--- src/rtl/psum_acc_if.sv ---
// ---------------------------------------------------------------------------
// psum_acc_if -- handshake bundle for the partial-sum accumulator.
//
// Signal names keep the accumulator's own view: i_* are driven into the
// accumulator and o_* are driven by it.
//   i_start      : pulse that opens an accumulation window
//   i_len        : beats per window, sampled with i_start
//   i_sum_valid  : i_sum carries a beat
//   i_sum        : signed per-cycle sum from the MAC mux stage
//   o_sum_ready  : accumulator takes i_sum this cycle
//   o_psum_valid : o_psum holds a finished window result
//   o_psum       : signed saturated partial sum
//   i_psum_ready : downstream takes o_psum
//   o_ovf        : saturation seen in the current or last window
// Modports: slave = accumulator side, master = producer/consumer side.
// ---------------------------------------------------------------------------
interface psum_acc_if #(
    parameter int ASUMDWD = 18,
    parameter int ACCDWD  = 24,
    parameter int CNTWD   = 8
);
    logic                      i_start;
    logic [CNTWD-1:0]          i_len;
    logic                      i_sum_valid;
    logic signed [ASUMDWD-1:0] i_sum;
    logic                      o_sum_ready;
    logic                      o_psum_valid;
    logic signed [ACCDWD-1:0]  o_psum;
    logic                      i_psum_ready;
    logic                      o_ovf;

    modport slave (
        input  i_start, i_len, i_sum_valid, i_sum, i_psum_ready,
        output o_sum_ready, o_psum_valid, o_psum, o_ovf
    );

    modport master (
        output i_start, i_len, i_sum_valid, i_sum, i_psum_ready,
        input  o_sum_ready, o_psum_valid, o_psum, o_ovf
    );
endinterface

--- src/rtl/psum_acc.sv ---
// ---------------------------------------------------------------------------
// psum_acc -- windowed saturating accumulator for MAC partial sums.
//
// An i_start with a non-zero i_len opens a window of i_len beats. Each
// accepted beat adds the sign-extended i_sum into a saturating ACCDWD-bit
// accumulator. The last beat's result is registered into o_psum and offered
// with o_psum_valid until the downstream takes it. A new window may be
// started in the same cycle as that handshake.
//
// Ports:
//   i_clk : clock, all state changes on the rising edge
//   i_rst : asynchronous active-high reset
//   bus   : psum_acc_if slave modport (start/len, sum in, psum out, ovf)
// ---------------------------------------------------------------------------
module psum_acc #(
    parameter int ASUMDWD = 18,
    parameter int ACCDWD  = 24,
    parameter int CNTWD   = 8
) (
    input  logic       i_clk,
    input  logic       i_rst,
    psum_acc_if.slave  bus
);
    typedef enum logic [1:0] {
        ST_IDLE = 2'd0,
        ST_ACC  = 2'd1,
        ST_HOLD = 2'd2
    } state_t;

    localparam logic [CNTWD-1:0]         CNT_ONE = {{(CNTWD-1){1'b0}}, 1'b1};
    localparam logic signed [ACCDWD-1:0] ACC_MAX = {1'b0, {(ACCDWD-1){1'b1}}};
    localparam logic signed [ACCDWD-1:0] ACC_MIN = {1'b1, {(ACCDWD-1){1'b0}}};

    state_t                   state_q, state_d;
    logic signed [ACCDWD-1:0] acc_q, acc_d;
    logic [CNTWD-1:0]         cnt_q, cnt_d;
    logic [CNTWD-1:0]         len_q, len_d;
    logic signed [ACCDWD-1:0] psum_q, psum_d;
    logic                     psum_valid_q, psum_valid_d;
    logic                     ovf_q, ovf_d;

    // One extra bit of headroom: the sum of two in-range values can exceed
    // the ACCDWD range by at most one bit, so the top two bits disagreeing
    // means the result has left the representable range.
    logic signed [ACCDWD:0]   sum_wide;
    logic                     sat_hit;
    logic signed [ACCDWD-1:0] sat_sum;
    logic                     start_ok;
    logic                     beat;
    logic                     last_beat;

    always_comb begin
        sum_wide = {acc_q[ACCDWD-1], acc_q}
                 + {{(ACCDWD+1-ASUMDWD){bus.i_sum[ASUMDWD-1]}}, bus.i_sum};
        sat_hit  = sum_wide[ACCDWD] ^ sum_wide[ACCDWD-1];
        if (!sat_hit) begin
            sat_sum = sum_wide[ACCDWD-1:0];
        end else if (sum_wide[ACCDWD]) begin
            sat_sum = ACC_MIN;
        end else begin
            sat_sum = ACC_MAX;
        end
    end

    // Ready comes purely from the state register, so valid never feeds back
    // into ready combinationally.
    assign beat      = (state_q == ST_ACC) && bus.i_sum_valid;
    assign start_ok  = bus.i_start && (bus.i_len != '0);
    // len_q is never zero inside a window, so len_q-1 cannot wrap and a full
    // 2^CNTWD-1 beat window ends with the counter at 2^CNTWD-2.
    assign last_beat = (cnt_q == (len_q - CNT_ONE));

    always_comb begin
        state_d      = state_q;
        acc_d        = acc_q;
        cnt_d        = cnt_q;
        len_d        = len_q;
        psum_d       = psum_q;
        psum_valid_d = psum_valid_q;
        ovf_d        = ovf_q;

        case (state_q)
            ST_IDLE: begin
                if (start_ok) begin
                    len_d   = bus.i_len;
                    acc_d   = '0;
                    cnt_d   = '0;
                    ovf_d   = 1'b0;
                    state_d = ST_ACC;
                end
            end

            ST_ACC: begin
                if (beat) begin
                    acc_d = sat_sum;
                    ovf_d = ovf_q | sat_hit;
                    if (last_beat) begin
                        psum_d       = sat_sum;
                        psum_valid_d = 1'b1;
                        state_d      = ST_HOLD;
                    end else begin
                        cnt_d = cnt_q + CNT_ONE;
                    end
                end
            end

            ST_HOLD: begin
                if (bus.i_psum_ready) begin
                    psum_valid_d = 1'b0;
                    if (start_ok) begin
                        len_d   = bus.i_len;
                        acc_d   = '0;
                        cnt_d   = '0;
                        ovf_d   = 1'b0;
                        state_d = ST_ACC;
                    end else begin
                        state_d = ST_IDLE;
                    end
                end
            end

            default: begin
                state_d = ST_IDLE;
            end
        endcase
    end

    always_ff @(posedge i_clk or posedge i_rst) begin
        if (i_rst) begin
            state_q      <= ST_IDLE;
            acc_q        <= '0;
            cnt_q        <= '0;
            len_q        <= '0;
            psum_q       <= '0;
            psum_valid_q <= 1'b0;
            ovf_q        <= 1'b0;
        end else begin
            state_q      <= state_d;
            acc_q        <= acc_d;
            cnt_q        <= cnt_d;
            len_q        <= len_d;
            psum_q       <= psum_d;
            psum_valid_q <= psum_valid_d;
            ovf_q        <= ovf_d;
        end
    end

    assign bus.o_sum_ready  = (state_q == ST_ACC);
    assign bus.o_psum_valid = psum_valid_q;
    assign bus.o_psum       = psum_q;
    assign bus.o_ovf        = ovf_q;

endmodule

--- src/flat_wrapper.sv ---
// flat-port wrapper written by rule: the top's interface ports become plain ports
module psum_acc_flat 
#(
    parameter int ASUMDWD = 18,
    parameter int ACCDWD  = 24,
    parameter int CNTWD   = 8
)
  (i_clk, i_rst, bus_i_start, bus_i_len, bus_i_sum_valid, bus_i_sum, bus_i_psum_ready, bus_o_sum_ready, bus_o_psum_valid, bus_o_psum, bus_o_ovf);
  psum_acc_if #(.ASUMDWD(ASUMDWD), .ACCDWD(ACCDWD), .CNTWD(CNTWD)) bus_i ();
  input  logic i_clk;
  input  logic i_rst;
  input wire logic [$bits(bus_i.i_start)-1:0] bus_i_start;
  input wire logic [$bits(bus_i.i_len)-1:0] bus_i_len;
  input wire logic [$bits(bus_i.i_sum_valid)-1:0] bus_i_sum_valid;
  input wire logic [$bits(bus_i.i_sum)-1:0] bus_i_sum;
  input wire logic [$bits(bus_i.i_psum_ready)-1:0] bus_i_psum_ready;
  output wire logic [$bits(bus_i.o_sum_ready)-1:0] bus_o_sum_ready;
  output wire logic [$bits(bus_i.o_psum_valid)-1:0] bus_o_psum_valid;
  output wire logic [$bits(bus_i.o_psum)-1:0] bus_o_psum;
  output wire logic [$bits(bus_i.o_ovf)-1:0] bus_o_ovf;
  assign bus_i.i_start = bus_i_start;
  assign bus_i.i_len = bus_i_len;
  assign bus_i.i_sum_valid = bus_i_sum_valid;
  assign bus_i.i_sum = bus_i_sum;
  assign bus_i.i_psum_ready = bus_i_psum_ready;
  assign bus_o_sum_ready = bus_i.o_sum_ready;
  assign bus_o_psum_valid = bus_i.o_psum_valid;
  assign bus_o_psum = bus_i.o_psum;
  assign bus_o_ovf = bus_i.o_ovf;
  psum_acc #(.ASUMDWD(ASUMDWD), .ACCDWD(ACCDWD), .CNTWD(CNTWD)) u_core (.i_clk(i_clk), .i_rst(i_rst), .bus(bus_i));
endmodule
--- config.mk ---
export PLATFORM = asap7
export DESIGN_NAME = psum_acc_flat
export DESIGN_NICKNAME = d
export VERILOG_FILES = /design/src/rtl/psum_acc_if.sv /design/src/rtl/psum_acc.sv /design/src/flat_wrapper.sv
export SDC_FILE = /design/constraint.sdc
export NUM_CORES = 1
export LEC_CHECK = 0
export ABC_AREA = 1
export CAP_MARGIN = 20
export CORE_MARGIN = 2
export CORE_UTILIZATION = 45
export CORNER = TC
export DETAILED_ROUTE_END_ITERATION = 6
export DONT_BUFFER_PORTS = 1
export GPL_TIMING_DRIVEN = 0
export HOLD_SLACK_MARGIN = 8.0
export PLACE_DENSITY = 0.68
export REMOVE_ABC_BUFFERS = 1
export SLEW_MARGIN = 25
export SYNTH_ARGS = -nofsm -noshare
export SYNTH_HDL_FRONTEND = slang
export SYNTH_SLANG_ARGS = --single-unit
--- constraint.sdc ---
# times in ps, capacitances in fF
create_clock -name i_clk -period 590 [get_ports i_clk]
set_clock_uncertainty 5 [all_clocks]
set_input_delay 29.5 -clock i_clk [delete_from_list [all_inputs] [get_ports i_clk]]
set_output_delay 29.5 -clock i_clk [all_outputs]
set_load 2 [all_outputs]
# == Word-level counts from Yosys, hierarchy flattened ==
# Cells that the tools add are included.
# word_totals
ff_bits,68
in_bits,31
output_inout_bits,27
elab_cells,61
# classes
add_sub_neg,3
eq_ne,8
mux,28
n_bitwise,2
reduce_logical,13
# op_table
operator,n
24-bit two-way mux,5
24-bit one-hot mux with 3 select lines,1
8-bit two-way mux,6
24-bit by 18-bit adder with 25-bit output,1
8-bit one-hot mux with 3 select lines,1
8-bit one-hot mux with 2 select lines,1
4-bit AND reduction,3
8-bit by 1-bit adder with 8-bit output (second input constant),1
8-bit equality test,1
2-bit two-way mux,4
8-bit nonzero test,1
8-bit by 1-bit subtractor with 8-bit output (second input constant),1
1-bit two-way mux,7
2-bit by 1-bit != test with 1-bit output (second input constant),3
2-bit one-hot mux with 3 select lines,1
3-bit AND reduction,2
2-bit != test (second input constant),2
2-bit nonzero test,2
1-bit one-hot mux with 3 select lines,1
3-bit nonzero test,1
2-bit by 1-bit equality test with 1-bit output (second input constant),1
2-bit equality test (second input constant),1
1-bit logical AND,2
2-bit zero test,1
other kinds (4),4

# == Longest topological paths before layout ==
# Gate-level depths: netlist (run 1).
# depth
depth_word,5
depth_mapped,18
ltp_nobuf,18

# == Worst setup path after synthesis (run 1) ==
# Ideal clock, no wire load.
# synth_timing
kind,flip-flop to flip-flop
from,register u_core.acc_q[8]
to,register u_core.acc_q[5]
setup_time_ps,8.8
arrival_ps,518.1
t_required_ps,576.2
slack_ps,58.1
stages_incl_launch_ff,18
path_buffers,2
period_less_slack_ps,531.9
path_cell_list,DFFASRHQNx1 > XNOR2x2 > INVx1 > NOR2x1 > INVx1 > OAI21x1 > AOI21x1 > OAI21x1 > AOI21x1 > OR3x1 > AND2x2 > FAx1 > AND2x2 > BUFx2 > INVx1 > BUFx2 > OAI21x1 > AO22x1
# synth_via
elab_chain_cells,5
word_cells_on_any_way,6
cone_classes,add/sub (1); mux (4); bitwise (1)
# synth_rtl
item,line,text
start: declaration,psum_acc.sv:35,"logic signed [ACCDWD-1:0] acc_q, acc_d;"
start signal: assignment,psum_acc.sv:131,acc_q <= '0;
start signal: assignment,psum_acc.sv:139,acc_q <= acc_d;
24-bit by 18-bit adder with 25-bit output (*),psum_acc.sv:54,"+ {{(ACCDWD+1-ASUMDWD){bus.i_sum[ASUMDWD-1]}}, bus.i_sum};"
24-bit two-way mux / 1-bit XOR (equally long branches),"psum_acc.sv:58, psum_acc.sv:55",
24-bit two-way mux (*),psum_acc.sv:56,if (!sat_hit) begin
24-bit two-way mux (*),psum_acc.sv:94,if (beat) begin
24-bit one-hot mux with 3 select lines (*),psum_acc.sv:82,case (state_q)
# Mark *: on every way between the ends. The rest lies on a longest branch, timed or not. The select of a mux whose other input is x is not followed.
# A chain may end at the register's enable or synchronous reset.

# == Worst setup path in the final report (run 1) ==
# layout_timing
from,register u_core.acc_q[2]
to,register u_core.acc_q[9]
# The elaborated chain is that of the path after synthesis.

==> results.sh, run 1 <==
export IMPL_via_per_inst=6.43
export IMPL_fin_nets=777
export IMPL_end_kind="register"
export IMPL_numClockSinks=68
export IMPL_reg2reg_slack_ps=25
export IMPL_fillerInstances=897
export IMPL_yosys_register_bits=68
export IMPL_grt_pass1_vias=5190
export IMPL_yosysTopAreaCell="DFFASRHQNx1"
export IMPL_max_slew_margin_pct=34.6
export IMPL_drive_gt1_share_pct=23.8
export IMPL_avgSynthCellArea_um2=0.124
export IMPL_p_seq_share_pct=22.7
export IMPL_vias=5434
export IMPL_switching_share_pct=48.0
export IMPL_core_um2=169
export IMPL_grt_pass1_wl_um=2530
export IMPL_vdd_drop_max_mv=2.51
export IMPL_drc=0
export IMPL_first_pass_iters=4
export IMPL_p_leak_uw=0.0618
export IMPL_ant_nets=0
export IMPL_dieArea_um2=294
export IMPL_final_hold_viol_count=0
export IMPL_ys_flop_type="DFFASRHQNx1"
export IMPL_grt_max_degree=27
export IMPL_tightest_slew_ps=209
export IMPL_grt_overflow=0
export IMPL_yosysTopAreaCellShare_pct=33.1
export IMPL_netlist_area_um2=77.9
export IMPL_antennaDiodeCount=0
export IMPL_hpwl_um=1170
export IMPL_cts_buffers_inserted=9
export IMPL_status="complete, no violations"
export IMPL_power_frac_comb_pct=68.2
export IMPL_initial_core_util_pct=46.0
export IMPL_drv_slew=0
export IMPL_ys_warn_count=1
export IMPL_synth_top_cells_by_area="DFFASRHQNx1, OAI21x1, NAND2x1, INVx1, AOI21x1"
export IMPL_rr_worst_depth=17
export IMPL_dr_first_iter_drc_count=99
export IMPL_p_clk_share_pct=9.1
export IMPL_clock_path_buffers=2
export IMPL_maxCapViolCount=0
export IMPL_min_path_type="input port to register"
export IMPL_die_w_um=17.2
export IMPL_p_sw_uw=514
export IMPL_clk_latency_ps=64
export IMPL_async_flop_share_pct=100
export IMPL_crit_path_start_kind="register"
export IMPL_synth_most_common_cell="INVx1"
export IMPL_synth_top_cells_by_count="INVx1, NAND2x1, OAI21x1, DFFASRHQNx1, AOI21x1"
export IMPL_criticalPathCategory="register to register"
export IMPL_post_route_min_period_ps=565
export IMPL_rsz0062_at_grt="false"
export IMPL_crit_arrival_ps=618
export IMPL_final_util_pct=52.8
export IMPL_whs_ps=11.7
export IMPL_gp_congestion=0.577
export IMPL_cp_data_required_time_ps=643
export IMPL_p_int_uw=557
export IMPL_endpoint="u_core.acc_q[9]"
export IMPL_drt_total_wl_um=1540
export IMPL_ys_types=34
export IMPL_yosysSeqAreaShare_pct=33.1
export IMPL_synthCells=629
export IMPL_layout_worst_path_cycle_share_pct=95.8
export IMPL_grtUsageTotal_pct=6.51
export IMPL_r2r_start="u_core.acc_q[2]"
export IMPL_clk_pin_slew_ps=23
export IMPL_worst_path_max_fanout=16
export IMPL_cts_max_level=3
export IMPL_worstReg2RegEnd="u_core.acc_q[9]"
export IMPL_die_h_um=17.2
export IMPL_io_buffer_count=0
export IMPL_post_drt_wl_per_cell_um=1.82
export IMPL_cts_root_buf="BUFx4"
export IMPL_setup_violations_final=0
export IMPL_power_density_nw_per_um2=12000
export IMPL_pin_count=58
export IMPL_area_growth_pct=14.8
export IMPL_max_freq_mhz=1770
export IMPL_cp_startpoint="u_core.acc_q[2]"
export IMPL_tritoncts="done"
export IMPL_placementRows=48
==> how the worst min path moves through the flow <==
stage	to	depth (start not counted)	slack, ps	from
floorplan	u_core.len_q[5]	1	32	bus_i_len[5]
global route	u_core.len_q[4]	4	8	bus_i_len[4]
global placement	u_core.len_q[0]	1	33	bus_i_len[0]
finish	u_core.len_q[4]	4	12	bus_i_len[4]
detailed placement	u_core.bus.o_psum[17]	1	23	i_rst
CTS	u_core.acc_q[17]	4	9	bus_i_sum[17]
==> placed cells by master, fill, tap and decap left out, types with 3 or more instances in the layout <==
| cell type | instances |
|---|---|
| AND2x2 | 28 |
| AND3x1 | 11 |
| AO21x1 | 31 |
| AO22x1 | 9 |
| AOI21x1 | 43 |
| BUFx2 | 43 |
| BUFx3 | 5 |
| BUFx4 | 9 |
| BUFx6f | 4 |
| BUFx8 | 3 |
| DFFASRHQNx1 | 68 |
| INVx1 | 115 |
| INVx3 | 3 |
| NAND2x1 | 84 |
| NOR2x1 | 42 |
| OA21x2 | 20 |
| OAI21x1 | 78 |
| OR2x2 | 6 |
| OR3x1 | 11 |
| TIEHIx1 | 68 |
| XNOR2x2 | 11 |
| XOR2x2 | 27 |
==> power by group through the flow <==
stage	Sequential (uW)	Combinational, uW	Clock [uW]
after detailed placement	246	701	0
after floorplan	241	632	0
after global routing	247	772	104
after CTS	243	730	99.4
final	243	731	97.6
after global placement	246	689	0
==> area by class of cell <==
type / instances / area, um^2 / share of cell area, %
Clock inverter: 3 / 0.233 / 0.261
Tie cell: 68 / 2.97 / 3.32
Inverter: 119 / 5.31 / 5.93
Multi-Input combinational cell: 422 / 45.4 / 50.7
Timing Repair Buffer: 56 / 5.45 / 6.10
Tap cell: 96 / 2.80 / 3.13
Clock buffer: 13 / 1.52 / 1.69
Sequential cell: 68 / 25.8 / 28.8
==> metrics by stage <==
| stage | cells | instance area [um^2] | power, uW | worst slack [ps] | TNS (ps) |
|---|---|---|---|---|---|
| 2_1_floorplan | 676 | 79.2 | 873 | 39.9 | 0 |
| 3_3_place_gp | 772 | 82.0 | 935 | -34.3 | -206 |
| 3_5_place_dp | 779 | 83.7 | 947 | -43.0 | -258 |
| 4_1_cts | 840 | 88.9 | 1070 | 14.4 | 0 |
| 5_1_grt | 845 | 89.5 | 1120 | 0.0661 | 0 |
| 6_report | 845 | 89.5 | 1070 | 25.1 | 0 |
==> logic make-up after synthesis <==
kind of cell / after synthesis / synth area share [%]
simple gates: 193 / 22.7
xor+xnor: 40 / 8.27
compound gates: 184 / 26.3
flops: 68 / 33.1
buf+inv: 139 / 8.76
fa+ha+maj: 4 / 0.861
other cells: 1 / 0.0561
==> sequential cells by signal, summed over array words and instances (netlist names) <==
register and flops:
u_core.bus.o_psum 24, u_core.cnt_q 8, u_core.bus.o_ovf 1, u_core.acc_q 24, u_core.len_q 8, u_core.bus.o_psum_valid 1, u_core.state_q 2
==> metal layers <==
layer / routed length, um / vias to the layer above / track usage, % / part of all wire, %
M6: 0 / 0 / 0 / 0
M5: 43 / 0 / 1.89 / 2.8
M2: 586 / 3013 / 13.8 / 38
M1: - / 2134 / - / -
M7: 0 / - / 0 / 0
M4: 167 / 36 / 3.18 / 11
M3: 739 / 251 / 12.8 / 48
==> timing repair <==
item                                   in CTS  in global routing
setup endpoints to repair                  11                  7
cloned                                      1                  0
pin swaps                                   2                  1
endpoints found under the hold margin      84                  2
hold buffers                               40                  2
setup buffers                               4                  1
resized for setup                           2                  2
==> critical path, stage by stage (launching register included) <==
cell and delay [ps]:
DFFASRHQNx1 67, INVx1 29, NAND2x1 24, INVx1 17, AOI21x1 17, OAI21x1 26, AOI21x1 20, OAI21x1 27
AOI21x1 18, OR3x1 29, AND2x2 22, FAx1 74, BUFx3 29, AND2x2 41, INVx4 31, OA21x2 34
NOR2x1 11, AO21x1 29
Note: power is estimated with default switching activity, not from simulation.
==> inputs of run 2 (changes only) <==
PLACE_DENSITY = 0.69   (was 0.68)
==> run 2 against run 1 <==
  * Core utilization decreased by 0.15 points
  * Sequential power about the same
  * Register-to-register slack improved by 26 ps
  * Highest routed layer is now M7
==> results.sh, run 2 (same netlist as run 1, synthesis figures left out) <==
export IMPL_status="complete, no violations"
export IMPL_vias=5366
export IMPL_placementRows=48
export IMPL_crit_path_start_kind="register"
export IMPL_path_cells="INVx1 -> NAND2x1 -> INVx1 -> AOI21x1 -> OAI21x1 -> AOI21x1 -> OAI21x1 -> AOI21x1 -> OR3x1 -> AND2x2 -> FAx1 -> AND2x2 -> INVx2 -> OA21x2 -> NOR2x1 -> AO21x1"
export IMPL_hpwl_um=1180
export IMPL_grt_overflow=0
export IMPL_p_sw_uw=510
export IMPL_final_cell_mix="INVx1, NAND2x1, OAI21x1"
export IMPL_die_w_um=17.2
export IMPL_whs_path_depth=4
export IMPL_reg2reg_slack_ps=51
export IMPL_vdd_drop_max_mv=2.76
export IMPL_stdcell_area_um2=89.2
export IMPL_cts_buffers_inserted=9
export IMPL_register_area_um2=25.8
export IMPL_final_common_cell="INVx1"
export IMPL_grt_max_degree=36
export IMPL_post_route_min_period_ps=539
export IMPL_p_leak_uw=0.0615
export IMPL_grt_pass1_vias=5081
export IMPL_area_growth_pct=14.5
export IMPL_die_h_um=17.2
export IMPL_rsz0062_at_grt="false"
export IMPL_worst_path_buf_inv=3
export IMPL_place_area_um2=83.7
export IMPL_fin_nets=775
export IMPL_drive_gt1_share_pct=23.5
export IMPL_switching_share_pct=47.8
export IMPL_p_seq_share_pct=22.7
export IMPL_clk_latency_ps=64
export IMPL_layout_worst_path_cycle_share_pct=91.3
export IMPL_core_um2=169
export IMPL_pin_count=58
export IMPL_first_pass_iters=4
export IMPL_numClockSinks=68
export IMPL_max_slew_margin_pct=33.7
export IMPL_post_drt_wl_per_cell_um=1.81
export IMPL_fillerInstances=874
export IMPL_ant_nets=0
export IMPL_cp_data_required_time_ps=644
export IMPL_rr_worst_depth=16
export IMPL_cts_root_buf="BUFx4"
export IMPL_cpPeakStageDelay_ps=67
export IMPL_via_per_inst=6.37
export IMPL_p_clk_share_pct=8.9
export IMPL_drt_total_wl_um=1520
export IMPL_setup_violations_final=0
export IMPL_dr_first_iter_drc_count=78
export IMPL_min_path_type="input port to register"
export IMPL_clk_pin_slew_ps=21
export IMPL_initial_core_util_pct=46.0
export IMPL_drv_slew=0
export IMPL_antennaDiodeCount=0
export IMPL_power_density_nw_per_um2=12000
export IMPL_grt_pass1_wl_um=2470
export IMPL_cpMaxStageDelayCell="DFFASRHQNx1"
export IMPL_power_uw=1070
export IMPL_finalSetupTns_ps=0
export IMPL_cpMostUsedCell="AOI21x1"
export IMPL_multi_input_area_um2=45.4
export IMPL_worstReg2RegEnd="u_core.acc_q[9]"
export IMPL_worst_path_max_fanout=16
export IMPL_cts_max_level=3
export IMPL_tightest_slew_ps=212
export IMPL_min_to="u_core.bus.o_psum[1]"
export IMPL_grtUsageTotal_pct=6.33
export IMPL_maxCapViolCount=0
export IMPL_final_hold_viol_count=0
export IMPL_criticalPathCategory="register to register"
export IMPL_r2r_start="u_core.acc_q[2]"
export IMPL_drc=0
export IMPL_power_frac_comb_pct=68.4
export IMPL_tritoncts="done"
export IMPL_max_freq_mhz=1860
export IMPL_end_kind="register"
export IMPL_dieArea_um2=294
export IMPL_hold_start="bus_i_sum[1]"
export IMPL_p_int_uw=557
export IMPL_gp_congestion=0.557
export IMPL_crit_arrival_ps=592
export IMPL_clock_path_buffers=2
export IMPL_cpLargestDelayFamily="compound AO/OA/AOI/OAI gates"
export IMPL_io_buffer_count=0
run 2: how the worst max path moves through the flow:
| stage | startpoint | to | slack (ps) | cells after the start |
|---|---|---|---|---|
| finish | u_core.acc_q[2] | u_core.acc_q[9] | 51 | 16 |
| global route | u_core.acc_q[2] | u_core.acc_q[9] | 14 | 16 |
| CTS | u_core.acc_q[2] | u_core.acc_q[6] | 3 | 18 |
| detailed placement | u_core.acc_q[2] | u_core.acc_q[6] | -34 | 17 |
| global placement | u_core.acc_q[8] | u_core.bus.o_psum[6] | -24 | 18 |
| floorplan | u_core.acc_q[8] | u_core.acc_q[5] | 40 | 17 |
run 2: final cells by class:
cell class / instances / share of cell area (%)
Tie cell: 68 / 3.33
Tap cell: 96 / 3.14
Clock buffer: 14 / 1.78
Clock inverter: 1 / 0.0817
Sequential cell: 68 / 28.9
Inverter: 119 / 5.92
Timing Repair Buffer: 54 / 5.95
Multi-Input combinational cell: 422 / 50.9
run 2: power by group through the flow:
stage               registers, uW  clock network (uW)  logic, uW
finish                        243                94.6        730
global route                  246                 101        769
CTS                           243                96.7        728
detailed placement            246                   0        703
global placement              246                   0        688
floorplan                     241                   0        632
run 2: layer usage:
layer / up-vias / GRT usage (%) / wire length, um
M4: 43 / 3.06 / 162
M3: 235 / 12.2 / 726
M7: - / 0.0958 / 2
M5: 2 / 2.21 / 62
M2: 2955 / 13.4 / 567
M1: 2129 / - / -
M6: 2 / 0.0207 / 0
run 2: what timing repair did:
action,4_1_cts,5_1_grt
setup endpoints to repair,9,35
hold endpoints to repair,86,0
resized for setup,2,0
cloned,1,0
setup buffers,2,3
hold buffers,40,0
pin swaps,1,1
run 2: tightest hold or removal path, stage by stage:
cell	delay, ps
BUFx2	18
FAx1	16
AO21x1	22
OAI21x1	10
run 2: per-stage QoR:
step / instances / setup slack [ps] / hold slack [ps] / util, %
4_1_cts: 837 / 3.19 / 9.35 / 52.3
3_3_place_gp: 772 / -24.5 / 32.6 / 48.4
3_5_place_dp: 779 / -33.7 / 7.56 / 49.4
5_1_grt: 842 / 14.4 / 8.19 / 52.7
2_1_floorplan: 676 / 39.9 / 32.4 / -
6_report: 842 / 51.3 / 11.7 / 52.7
